**src/rtl/idli_pkg.sv**
```systemverilog
// ----------------------------------------------------------------------------
// idli_pkg
//   Shared definitions for the idli core slice-serial datapath and its
//   peripherals. The core moves one SLICE_W-bit slice per cycle, so one
//   datum takes NUM_SLICES cycles, which is also the length of an
//   instruction window.
//
//   Contents:
//     NUM_IO_PINS  default pin count for the GPIO controller
//     SLICE_W      bits per data slice
//     NUM_SLICES   slices per datum / cycles per op
//     CTR_W        width of the core slice counter (at least 1)
//     DATA_W       full datum width
//     slice_t      one data slice
//     data_t       one full datum
//     pin_op_t     GPIO controller operation code (3 bits)
//     is_rd_op     true for ops that return data on o_slice
// ----------------------------------------------------------------------------
package idli_pkg;

    localparam int unsigned NUM_IO_PINS = 4;
    localparam int unsigned SLICE_W     = 4;
    localparam int unsigned NUM_SLICES  = 4;
    localparam int unsigned CTR_W       = (NUM_SLICES > 1) ? $clog2(NUM_SLICES) : 1;
    localparam int unsigned DATA_W      = SLICE_W * NUM_SLICES;

    typedef logic [SLICE_W-1:0] slice_t;
    typedef logic [DATA_W-1:0]  data_t;

    typedef enum logic [2:0] {
        OP_NOP   = 3'd0,
        OP_READ  = 3'd1,
        OP_WRITE = 3'd2,
        OP_SET   = 3'd3,
        OP_CLR   = 3'd4,
        OP_EDGE  = 3'd5
    } pin_op_t;

    // READ and EDGE are the only ops that drive o_slice.
    function automatic logic is_rd_op(input pin_op_t op);
        return (op == OP_READ) || (op == OP_EDGE);
    endfunction

endpackage

```
**src/rtl/idli_sync_m.sv**
```systemverilog
// ----------------------------------------------------------------------------
// idli_sync_m
//   One-bit multi-flop synchroniser for an asynchronous input. The input is
//   visible on o_q after STAGES rising clock edges.
//
//   Parameters:
//     STAGES   number of flops in the chain (>= 2)
//   Ports:
//     i_clk    clock
//     i_rst    asynchronous active-high reset, clears the chain
//     i_d      asynchronous input bit
//     o_q      synchronised output bit
// ----------------------------------------------------------------------------
module idli_sync_m #(
    parameter int unsigned STAGES = 2
) (
    input  logic i_clk,
    input  logic i_rst,
    input  logic i_d,
    output logic o_q
);

    logic [STAGES-1:0] chain;

    always_ff @(posedge i_clk or posedge i_rst) begin
        if (i_rst) begin
            chain <= '0;
        end else begin
            chain <= {chain[STAGES-2:0], i_d};
        end
    end

    assign o_q = chain[STAGES-1];

endmodule

```
**src/rtl/idli_pin_ctrl_m.sv**
```systemverilog
// ----------------------------------------------------------------------------
// idli_pin_ctrl_m
//   General-purpose I/O pin controller. Input pins are synchronised and
//   watched for rising edges, which set sticky per-pin flags. Output pins are
//   registered. The core talks to the block with slice-serial ops, one
//   SLICE_W-bit slice per cycle across a NUM_SLICES-cycle window that starts
//   when i_ctr is 0.
//
//   Ops:
//     NOP    nothing
//     READ   return synchronised pin levels, LSB slice first
//     EDGE   return sticky edge flags; flags read as 1 clear at the end
//     WRITE  o_pins <= datum
//     SET    o_pins <= o_pins | datum
//     CLR    o_pins <= o_pins & ~datum
//
//   Parameters:
//     NUM_PINS     number of input pins and output pins
//     SLICE_W      bits per slice
//     NUM_SLICES   slices per datum / cycles per op
//     SYNC_STAGES  synchroniser flops per input pin (>= 2)
//   Ports:
//     i_clk     clock
//     i_rst     asynchronous active-high reset
//     i_pins    asynchronous input pins
//     o_pins    registered output pins
//     i_ctr     core slice counter, 0..NUM_SLICES-1
//     i_op_vld  op start, honoured only when i_ctr == 0
//     i_op      operation code
//     i_slice   operand slice for the current i_ctr
//     o_slice   result slice for the current i_ctr (combinational)
//     o_edge    OR of all sticky edge flags
// ----------------------------------------------------------------------------
module idli_pin_ctrl_m #(
    parameter  int unsigned NUM_PINS    = idli_pkg::NUM_IO_PINS,
    parameter  int unsigned SLICE_W     = idli_pkg::SLICE_W,
    parameter  int unsigned NUM_SLICES  = idli_pkg::NUM_SLICES,
    parameter  int unsigned SYNC_STAGES = 2,
    localparam int unsigned CTR_W       = (NUM_SLICES > 1) ? $clog2(NUM_SLICES) : 1
) (
    input  logic                i_clk,
    input  logic                i_rst,
    input  logic [NUM_PINS-1:0] i_pins,
    output logic [NUM_PINS-1:0] o_pins,
    input  logic [CTR_W-1:0]    i_ctr,
    input  logic                i_op_vld,
    input  idli_pkg::pin_op_t   i_op,
    input  logic [SLICE_W-1:0]  i_slice,
    output logic [SLICE_W-1:0]  o_slice,
    output logic                o_edge
);

    import idli_pkg::*;

    localparam int unsigned      DATA_W    = SLICE_W * NUM_SLICES;
    localparam logic [CTR_W-1:0] LAST_STEP = CTR_W'(NUM_SLICES - 1);

    // Input side
    logic [NUM_PINS-1:0] sync;
    logic [NUM_PINS-1:0] sync_prev;
    logic [NUM_PINS-1:0] rise;
    logic [NUM_PINS-1:0] flags;

    // Op sequencing
    pin_op_t             op_q;
    pin_op_t             cur_op;
    logic                busy_q;
    logic                start;
    logic                active;
    logic                last;
    logic [CTR_W-1:0]    step_q;
    logic [CTR_W-1:0]    cur_step;

    // Read path
    logic [NUM_PINS-1:0] snap;
    logic [NUM_PINS-1:0] rd_src;
    logic [NUM_PINS-1:0] rd_val;
    logic [NUM_PINS-1:0] clr_mask;

    // Write path
    logic [DATA_W-1:0]   acc_q;
    logic [DATA_W-1:0]   acc_nxt;
    logic [NUM_PINS-1:0] pins_d;

    for (genvar p = 0; p < NUM_PINS; p++) begin : g_sync
        idli_sync_m #(
            .STAGES (SYNC_STAGES)
        ) u_sync (
            .i_clk (i_clk),
            .i_rst (i_rst),
            .i_d   (i_pins[p]),
            .o_q   (sync[p])
        );
    end

    always_comb begin
        // A window is tracked by its own step counter once started, so the op
        // finishes even if the core counter does something unexpected, and a
        // fresh start is not accepted while one is still in flight.
        start    = i_op_vld && (i_ctr == '0) && !busy_q;
        active   = start || busy_q;
        cur_op   = OP_NOP;
        if (start) begin
            cur_op = i_op;
        end else if (busy_q) begin
            cur_op = op_q;
        end
        cur_step = start ? '0 : step_q;
        last     = active && (cur_step == LAST_STEP);

        rise     = sync & ~sync_prev;

        // Slice 0 bypasses the snapshot so the first slice is returned in the
        // same cycle the op is issued; later slices come from the snapshot.
        rd_src   = (cur_op == OP_EDGE) ? flags : sync;
        rd_val   = start ? rd_src : snap;

        o_slice  = '0;
        if (is_rd_op(cur_op)) begin
            o_slice = SLICE_W'(DATA_W'(rd_val) >> (32'(i_ctr) * SLICE_W));
        end

        // Operand arrives LSB slice first: shift right, insert at the top.
        // After NUM_SLICES shifts slice 0 sits at the bottom.
        acc_nxt  = (acc_q >> SLICE_W) | (DATA_W'(i_slice) << (DATA_W - SLICE_W));
        pins_d   = NUM_PINS'(acc_nxt);

        // Only flags that were returned as 1 are cleared.
        clr_mask = (last && (cur_op == OP_EDGE)) ? rd_val : '0;
    end

    always_ff @(posedge i_clk or posedge i_rst) begin
        if (i_rst) begin
            sync_prev <= '0;
            flags     <= '0;
            snap      <= '0;
            acc_q     <= '0;
            op_q      <= OP_NOP;
            busy_q    <= 1'b0;
            step_q    <= '0;
            o_pins    <= '0;
        end else begin
            sync_prev <= sync;
            // New rising edges are ORed in after the clear, so an edge landing
            // in the clear cycle survives.
            flags     <= (flags & ~clr_mask) | rise;

            if (start) begin
                snap <= rd_src;
            end

            if (active) begin
                acc_q <= acc_nxt;
                if (last) begin
                    busy_q <= 1'b0;
                    op_q   <= OP_NOP;
                    step_q <= '0;
                end else begin
                    busy_q <= 1'b1;
                    op_q   <= cur_op;
                    step_q <= cur_step + CTR_W'(1);
                end
            end

            if (last) begin
                case (cur_op)
                    OP_WRITE: o_pins <= pins_d;
                    OP_SET:   o_pins <= o_pins | pins_d;
                    OP_CLR:   o_pins <= o_pins & ~pins_d;
                    default:  ;
                endcase
            end
        end
    end

    assign o_edge = |flags;

endmodule

```
**config.mk**
```make
export PLATFORM = ihp-sg13g2
export DESIGN_NAME = idli_pin_ctrl_m
export DESIGN_NICKNAME = d
export VERILOG_FILES = /design/src/rtl/idli_pkg.sv /design/src/rtl/idli_sync_m.sv /design/src/rtl/idli_pin_ctrl_m.sv
export SDC_FILE = /design/constraint.sdc
export NUM_CORES = 1
export LEC_CHECK = 0
export BUFFER_PORTS_ARGS = -buffer_cell sg13g2_buf_2
export CAP_MARGIN = 20
export CORE_MARGIN = 20
export CORE_UTILIZATION = 30
export DETAILED_ROUTE_END_ITERATION = 8
export REMOVE_ABC_BUFFERS = 1
export SLEW_MARGIN = 20
export SYNTH_ARGS = -nofsm -noshare
export SYNTH_HDL_FRONTEND = slang
export SYNTH_SLANG_ARGS = --single-unit
```
**constraint.sdc**
```tcl
create_clock -name i_clk -period 3.2 [get_ports i_clk]
set_clock_uncertainty 0.2 [all_clocks]
set_input_delay 0.32 -clock i_clk [delete_from_list [all_inputs] [get_ports i_clk]]
set_output_delay 0.32 -clock i_clk [all_outputs]
set_load 0.05 [all_outputs]
```
==> flow_summary.json, run 1 <==
{
  "synthSimpleGateAreaFrac": 0.165,
  "ir_drop_mv": 3.23,
  "grt_pass1_vias": 1276,
  "regArea_sq_um": 2060,
  "cts_tree": "built",
  "synthFlopType": "dfrbpq_1",
  "h-tree-depth": 3,
  "synthesis.instances": 150,
  "cts.sinks": 42,
  "ant_nets": 0,
  "cts_buffers": 9,
  "drc": 0,
  "ys.warnings.count": 1,
  "critPathArrivalTime_ns": 1.56,
  "drive_gt1_frac": 0.197,
  "critPathRequiredTime_ns": 2.68,
  "io_pins": 25,
  "cp_max_fo": 8,
  "dp_slack_ns": 1.17,
  "gp_congestion": 0.479,
  "yosys-top-cells-count": "dfrbpq_1 (42), nor2_1 (19), mux2_1 (13)",
  "wl_per_cell_um": 24.4,
  "synth_comb_area_leader": "simple AND/OR/NAND/NOR gates",
  "min_path_type": "reg -> reg",
  "setup_tns_ns": 0,
  "yosysUniqueCellTypes": 25,
  "finalPower_uw": 1460,
  "grt.total_usage": 0.0363,
  "hold_viol": 0,
  "fill_cells": 641,
  "syn_area_per_cell_sq_um": 21.4,
  "fmax_mhz": 482,
  "setup_violations": 0,
  "grt_setup_unrepaired": "no",
  "synth_xor_area_frac": 0.00451,
  "clkLatencyLatePin_ns": 0.23,
  "cellPowerDensity_nw_per_um2": 388,
  "nWellTaps": 0,
  "antennaDiodeCount": 0,
  "drtIter0Drc": 62,
  "synth_area_leaders": "dfrbpq_1 (64%), mux2_1 (7.3%), nor2_1 (4.3%)",
  "port_buffers": 24,
  "grt_antenna_before_repair": 0,
  "grt_max_degree": 9,
  "tightest_slew_ns": 0.311,
  "drv_fanout": 0,
  "clockBufferDepth": 2,
  "synth.top_cell.area_share": 0.640,
  "grt_pass1_wl_mm": 7.91,
  "cp-start-kind": "register",
  "vias": 1210,
  "syn-cell-area_sq_um": 3220,
  "relSlewSlack": 0.876,
  "end_kind": "primary output",
  "rows": 26,
  "design.core.area_sq_um": 10100,
  "multiInputGateArea_sq_um": 1110,
  "routed_via_density": 5.96,
  "period_minus_slack_ns": 2.08,
  "wl_metal3_mm": 2.28,
  "nNetsFinal": 215,
  "die_y_um": 144,
  "synth.most_common_cell": "dfrbpq_1",
  "muxShareOfSynthArea": 0.0982,
  "synth_compound_area_frac": 0.0773,
  "initial_core_util": 0.317,
  "die_w_um": 144,
  "routed_wl_mm": 4.95,
  "timing.max_cap.violations": 0,
  "syn2layout_area_growth_pct": 16.8,
  "overflow": 0,
  "ff2ff_setup_slack_ns": 1.74,
  "firstDrtPassIters": 4,
  "leakagePower_uw": 0.416,
  "synth_seq_cells": 42,
  "ys_seq_area_frac": 0.640,
  "wl_metal4_um": 5,
  "worst_slack_ns": 1.12,
  "drt-metal2-wl_mm": 2.67,
  "root_buffer": "buf_4",
  "status": "complete, no violations",
  "die_area_sq_um": 20600,
  "hpwl_mm": 3.69,
  "timing.final.crit_share": 0.649,
  "clk_pin_slew_ns": 0.04,
  "setup.worst_path.class": "reg -> out",
  "drv_slew": 0,
  "postCtsSetupRepairBufs": 0,
  "synth_top_area_cell": "dfrbpq_1"
}
through the flow:
stage	std cells	utilization	area, sq um	hold slack, ns
finish	203	0.370	3750	0.0244
global route	203	0.370	3750	0.0355
floorplan	147	-	3180	-0.0164
global placement	180	0.341	3460	-0.0161
CTS	203	0.370	3750	0.0256
detailed placement	180	0.341	3460	-0.0158
path summary, 6_finish.rpt:
| path | start | to | cells past startpoint |
|---|---|---|---|
| max | busy_q | o_slice[2] | 6 |
| min | g_sync[2].u_sync.chain[1] | sync_prev[2] | 0 |
| max reg2reg | busy_q | acc_q[5] | 5 |
| min reg2reg | g_sync[2].u_sync.chain[1] | sync_prev[2] | 0 |
| max in group asynchronous | i_rst | sync_prev[1] | 5 |
| min in group asynchronous | i_rst | acc_q[15] | 2 |
final cells by class:
| cell class | instances | area share |
|---|---|---|
| inverter | 2 | 0.00290 |
| clock buffer | 9 | 0.0348 |
| timing repair buffer | 41 | 0.110 |
| multi-input combinational | 103 | 0.295 |
| sequential | 42 | 0.548 |
| clock inverter | 6 | 0.00870 |
worst max-delay path, stage by stage (launching register included):
cell,delay [ns]
dfrbpq_1,0.21
buf_1,0.18
nand2_1,0.12
a22oi_1,0.26
mux2_2,0.25
nor3_1,0.11
buf_2,0.18
routing by layer:
metal | up-vias | track usage | part of all wire
Metal2 | 555 | 0.0926 | 0.54
Metal4 | 0 | 0 | 0.0010
Metal1 | 653 | - | -
Metal3 | 2 | 0.0567 | 0.46
Metal5 | - | 0 | 0
cell families after synthesis:
group           after synthesis
buf+inv                       5
simple gates                 61
compound gates               24
xor+xnor                      1
mux                          17
flops                        42
registers in the layout, indices dropped and copies added (netlist names):
register,cells
sync_prev,4
snap,4
o_pins,4
busy_q,1
step_q,2
op_q,3
flags,4
g_sync.u_sync.chain,8
acc_q,12
cells in the final DEF, fill, tap and decap left out, types with 5 or more instances in the layout:
cell / count
dfrbpq_1: 42
buf_2: 24
nor2_1: 19
mux2_1: 13
o21ai_1: 12
nor2b_1: 10
nand2b_1: 9
buf_4: 9
buf_1: 9
inv_1: 8
dlygate4sd3_1: 8
nand2_1: 7
a21o_1: 6
nor3_1: 5
repair_timing:
item	in CTS	in global routing
resized for setup	0	0
hold buffers	8	0
hold endpoints to repair	8	0
power breakdown:
part           switching (uW)  total (uW)  internal, uW
clock                     122         231           109
sequential               53.6         949           895
combinational             127         276           149
Power figures use the tool's default switching activity.
==> run 2: changes to the inputs <==
- ABC_AREA: not set -> 1
- clock period: 3.2 -> 2 ns (I/O delays scaled with it)
==> run 2 against run 1 <==
The flow now finishes with violations (hold timing). Synthesized area is 2.8% lower. Combinational power rose by 84%. Design area decreased by 0.24%. Sequential share of layout area rose by 0.13 points. Setup slack worse by 0.93 ns. Via count hardly changed. Critical path type unchanged. Core utilization up 0.43 points. Register-to-register slack got worse by 1.2 ns. Count of clock-buffer cells in the layout is the same. Synthesized cell count is 10% higher. Sequential cell count stayed put. Power up 66%.
==> flow_summary.json, run 2 <==
{
  "grt_setup_unrepaired": "no",
  "grt_antenna_before_repair": 0,
  "rows": 26,
  "ff2ff_path_depth": 9,
  "whs_path_depth": 0,
  "io_pins": 25,
  "syn-cell-area_sq_um": 3130,
  "critPathRequiredTime_ns": 1.60,
  "root_buffer": "buf_4",
  "hpwl_mm": 3.65,
  "finalPower_uw": 2420,
  "setup_tns_ns": 0,
  "timing.max_cap.violations": 0,
  "fmax_mhz": 553,
  "yosys-top-cells-count": "dfrbpq_1 (42), nand2_1 (38), inv_1 (16)",
  "routed_wl_mm": 4.82,
  "synth_seq_cells": 42,
  "die_y_um": 142,
  "setup_violations": 0,
  "die_w_um": 142,
  "drv_slew": 0,
  "fill_cells": 640,
  "cp-start-kind": "register",
  "grt_pass1_wl_mm": 7.52,
  "vias": 1211,
  "grt_pass1_vias": 1289,
  "ir_drop_mv": 3.66,
  "initial_core_util": 0.313,
  "cpMaxStageDelayCell": "dfrbpq_1",
  "status": "complete, but fails checks",
  "synthesis.instances": 165,
  "mostFrequentLayoutCells": "dfrbpq_1 (42), nand2_1 (38), buf_2 (24), inv_1 (22)",
  "grt.total_usage": 0.0350,
  "syn_area_per_cell_sq_um": 18.9,
  "yosysUniqueCellTypes": 17,
  "synth.top_cell.area_share": 0.658,
  "violations": "hold timing",
  "clockBufferDepth": 2,
  "reg.largest.list": "acc_q: 12 flops, g_sync.u_sync.chain: 8 flops",
  "firstDrtPassIters": 4,
  "die_area_sq_um": 20200,
  "synth_top_area_cell": "dfrbpq_1",
  "reg2reg_to": "o_pins[3]",
  "regMostFlops": "acc_q",
  "relSlewSlack": 0.908,
  "overflow": 0,
  "nNetsFinal": 235,
  "period_minus_slack_ns": 1.81,
  "nWellTaps": 0,
  "port_buffers": 24,
  "synth_area_leaders": "dfrbpq_1 (66%), nand2_1 (8.8%), mux2_1 (4.6%)",
  "ant_nets": 0,
  "gp_congestion": 0.489,
  "ff2ff_setup_slack_ns": 0.50,
  "tightest_slew_ns": 0.231,
  "cellPowerDensity_nw_per_um2": 646,
  "design.core.area_sq_um": 10000,
  "min_to": "g_sync[1].u_sync.chain[1]",
  "largest_reg_flops": 12,
  "syn2layout_area_growth_pct": 19.8,
  "cts_buffers": 9,
  "routed_via_density": 5.43,
  "drtIter0Drc": 56,
  "final_common_cell": "dfrbpq_1",
  "cp_max_fo": 5,
  "clk_pin_slew_ns": 0.04,
  "drv_fanout": 0,
  "slowest_delay_ns": 0.22,
  "end_kind": "primary output",
  "cts_tree": "built",
  "synth.most_common_cell": "dfrbpq_1",
  "drc": 0,
  "leakagePower_uw": 0.409,
  "cts_resized": 0,
  "setup.worst_path.class": "reg -> out",
  "ys.warnings.count": 1,
  "hold_viol": 1,
  "timing.rr.start": "busy_q",
  "clkLatencyLatePin_ns": 0.23,
  "antennaDiodeCount": 0,
  "synthFlopType": "dfrbpq_1",
  "critPathArrivalTime_ns": 1.41,
  "wl_per_cell_um": 21.6,
  "ys_seq_area_frac": 0.658,
  "min_path_type": "reg -> reg",
  "drive_gt1_frac": 0.179,
  "h-tree-depth": 3,
  "grt_max_degree": 9,
  "hold_path.startpoint": "g_sync[1].u_sync.chain[0]",
  "timing.final.crit_share": 0.903,
  "timing.hold.ws_ns": -0.000638,
  "cts.sinks": 42,
  "path_cells": "inv_2 > nand4_1 > nand2_2 > inv_1 > nor2_1 > nand3_1 > nand3_1 > nand2_1 > nor2_1 > buf_2"
}
-- run 2: cell count changes after synthesis, sizes merged, moves of 6 or more --
cell / delta
mux2: -9
inv: +15
nor2b: -8
nand3: +15
a21o: -6
nor2: -10
nand2: +33
-- run 2: how the worst max path moves through the flow --
stage,from,endpoint,slack (ns),depth (start not counted)
floorplan,i_ctr[0],o_slice[0],0.42,9
global placement,i_ctr[0],o_slice[0],0.29,11
detailed placement,i_ctr[0],o_slice[2],0.28,11
CTS,busy_q,o_slice[2],0.13,10
global route,busy_q,o_slice[2],0.0001,9
finish,busy_q,o_slice[2],0.19,10
-- run 2: repair_timing --
item | 4_1_cts | 5_1_grt
setup endpoints to repair | 0 | 3
hold buffers | 11 | 0
setup buffers | 0 | 1
hold endpoints to repair | 11 | 0
-- run 2: critical path, delay by kind of cell, from the launching register on --
kind                   cells  cell delay, ns
buffers and inverters      3            0.27
AND/OR/NAND/NOR            7            0.70
flip-flops                 1            0.22
-- run 2: layer usage --
| metal | share of wire | GRT usage | up-vias | wire length, um |
|---|---|---|---|---|
| Metal4 | 0.0046 | 0 | 0 | 22 |
| Metal5 | 0 | 0 | - | 0 |
| Metal1 | - | - | 686 | - |
| Metal2 | 0.54 | 0.0841 | 519 | 2600 |
| Metal3 | 0.45 | 0.0588 | 6 | 2190 |
-- run 2: cells by family after synthesis --
group	Yosys count	synth area share
and+or+nand+nor	81	0.216
DFF	42	0.658
buffers and inverters	18	0.0325
AOI/OAI and AO/OA	16	0.0464
muxes	8	0.0464
-- run 2: area by class of cell --
cell class                      instances  area, sq um  area share
Clock buffer                            9          131      0.0349
Multi-Input combinational cell        105          967       0.258
Clock inverter                          6         32.7     0.00872
Sequential cell                        42         2060       0.549
Inverter                               17         94.3      0.0252
Timing Repair Buffer                   44          463       0.124
-- run 2: report_power, final --
part	total, uW	internal, uW	switching [uW]
sequential	1550	1480	76.8
clock	358	174	183
combinational	509	205	304
total	2420	1850	564
-- run 2: stage by stage --
stage	hold slack [ns]	instance area, sq um	setup WS [ns]	utilization	cells
detailed placement	-0.0155	3390	0.283	0.339	196
global placement	-0.0155	3390	0.294	0.339	196
floorplan	-0.0164	3120	0.416	-	164
global route	0.00490	3740	0.000101	0.374	223
CTS	0.000998	3740	0.133	0.374	222
finish	-0.000638	3740	0.193	0.374	223
==> run 3: changes to the inputs <==
- clock period: 2 -> 1.46 ns (I/O delays scaled with it)
==> run 3 against run 2 <==
The flow finishes with violations (hold timing, setup timing). Sequential cell count unchanged. Sequential power up 37%. Core utilization up 3.1 points. Count of clock-buffer cells in the layout unchanged. First-iteration DRC count down 14%. Global-route usage about the same. Setup slack worse by 0.30 ns. Sequential share of layout area down 4.2 points. Register-to-register slack worse by 0.41 ns. Cell count up 12%. Largest cell class unchanged.
==> flow_summary.json, run 3 (same netlist as run 2, synthesis figures left out) <==
{
  "ff2ff_path_depth": 11,
  "initial_core_util": 0.313,
  "ant_nets": 0,
  "ir_drop_mv": 5.35,
  "nWellTaps": 0,
  "setup_tns_ns": -0.349,
  "grt_setup_unrepaired": "yes",
  "drc": 0,
  "timing.rr.start": "busy_q",
  "clkLatencyLatePin_ns": 0.22,
  "violations": "hold timing, setup timing",
  "timing.hold.ws_ns": -0.00105,
  "clk_pin_slew_ns": 0.04,
  "reg2reg_to": "o_pins[3]",
  "clockBufferDepth": 2,
  "ff2ff_setup_slack_ns": 0.09,
  "hold_path.startpoint": "g_sync[0].u_sync.chain[0]",
  "die_w_um": 142,
  "drt-metal2-wl_mm": 2.66,
  "status": "complete, but fails checks",
  "rows": 26,
  "relSlewSlack": 0.915,
  "endpoint": "o_slice[2]",
  "drive_gt1_frac": 0.237,
  "multiInputGateArea_sq_um": 1020,
  "wl_metal4_um": 54,
  "critPathArrivalTime_ns": 1.22,
  "grt_pass1_vias": 1350,
  "vias": 1305,
  "wl_per_cell_um": 19.7,
  "io_pins": 25,
  "finalPower_uw": 3440,
  "hold_viol": 1,
  "drv_slew": 0,
  "routed_via_density": 5.24,
  "port_buffers": 24,
  "timing.final.crit_share": 1.07,
  "grt_pass1_wl_mm": 7.65,
  "grt_antenna_before_repair": 0,
  "nNetsFinal": 261,
  "routed_wl_mm": 4.90,
  "firstDrtPassIters": 4,
  "leakagePower_uw": 0.393,
  "cts_buffers": 9,
  "gp_congestion": 0.488,
  "tightest_slew_ns": 0.214,
  "fin_area_sq_um": 4050,
  "cp.depth": 10,
  "final_common_cell": "dfrbpq_1",
  "worst_slack_ns": -0.103,
  "design.core.area_sq_um": 10000,
  "period_minus_slack_ns": 1.56,
  "end_kind": "primary output",
  "largest_reg_flops": 12,
  "die_area_sq_um": 20200,
  "cpMaxStageDelayCell": "dfrbpq_1",
  "timing.max_cap.violations": 0,
  "cts.sinks": 42,
  "fill_cells": 631,
  "antennaDiodeCount": 0,
  "setup.worst_path.class": "reg -> out",
  "grt.total_usage": 0.0351,
  "reg.largest.list": "acc_q: 12 flops, g_sync.u_sync.chain: 8 flops",
  "h-tree-depth": 3,
  "fmax_mhz": 640,
  "grt_max_degree": 9,
  "cts_tree": "built",
  "hpwl_mm": 3.60,
  "cp-start-kind": "register",
  "regArea_sq_um": 2060,
  "dp_slack_ns": -0.0620,
  "overflow": 0,
  "wl_metal3_mm": 2.19,
  "path_buf_inv": 3,
  "cp_max_fo": 5,
  "drtIter0Drc": 48,
  "cellPowerDensity_nw_per_um2": 850,
  "root_buffer": "buf_4",
  "worstSetupStartpoint": "busy_q",
  "min_path_type": "reg -> reg",
  "critPathRequiredTime_ns": 1.11,
  "path_cells": "inv_2 > nand4_1 > nand2_2 > inv_2 > nor2_2 > nand3_1 > nand3_1 > nand2_2 > nor2_2 > buf_8",
  "mostFrequentLayoutCells": "dfrbpq_1 (42), buf_1 (32), nand2_1 (31), buf_2 (23), inv_1 (21)",
  "setup_violations": 4,
  "regMostFlops": "acc_q",
  "die_y_um": 142,
  "cpLargestDelayFamily": "simple AND/OR/NAND/NOR gates",
  "slowest_delay_ns": 0.19,
  "drv_fanout": 0,
  "syn2layout_area_growth_pct": 29.6,
  "place_area_sq_um": 3540
}
run 3: cell types whose count changed in the layout (fill, tap and decap cells not counted), sizes merged:
cell / delta
buf: +27
dlygate4sd3: -1
run 3: timing repair:
action / in CTS / in global routing
setup buffers: 6 / 3
hold buffers: 10 / 0
endpoints found under the hold margin: 10 / 0
endpoints found under the setup margin: 4 / 8
pin swaps: 5 / 7
gates resized for setup: 18 / 7
run 3: layer usage:
| metal | track usage | vias up | part of all wire |
|---|---|---|---|
| Metal2 | 0.0850 | 552 | 0.54 |
| Metal3 | 0.0585 | 14 | 0.45 |
| Metal5 | 0 | - | 0 |
| Metal4 | 0 | 0 | 0.011 |
| Metal1 | - | 739 | - |
run 3: layout make-up:
| type | instances | area share |
|---|---|---|
| multi-input combinational | 105 | 0.252 |
| sequential | 42 | 0.508 |
| inverter | 17 | 0.0237 |
| timing repair buffer | 70 | 0.176 |
| clock inverter | 6 | 0.00806 |
| clock buffer | 9 | 0.0322 |
run 3: worst min path at each step:
| stage | to | slack, ns | cells after the start |
|---|---|---|---|
| after global routing | g_sync[0].u_sync.chain[1] | 0.01 | 0 |
| after CTS | g_sync[0].u_sync.chain[1] | 0.003 | 0 |
| after detailed placement | g_sync[2].u_sync.chain[1] | -0.02 | 0 |
| after global placement | g_sync[2].u_sync.chain[1] | -0.02 | 0 |
| final | g_sync[0].u_sync.chain[1] | -0.001 | 0 |
| after floorplan | g_sync[0].u_sync.chain[0] | -0.02 | 0 |
run 3: worst register-to-register path: stages, from the launching register on:
cell and delay [ns]:
dfrbpq_1 0.19, buf_2 0.09, nand2_1 0.05, nand2_2 0.07, buf_1 0.07, buf_1 0.07
buf_1 0.09, nor3_2 0.13, nor2_2 0.08, o21ai_1 0.09, nand2_1 0.06, o21ai_1 0.04
run 3: metrics by stage:
step / util / cells
2_1_floorplan: - / 164
3_3_place_gp: 0.354 / 215
3_5_place_dp: 0.354 / 215
4_1_cts: 0.400 / 246
5_1_grt: 0.405 / 249
6_report: 0.405 / 249
run 3: power by group:
part	internal (uW)	switching (uW)	total (uW)
sequential	2020	99.8	2120
clock	238	249	487
combinational	369	467	835
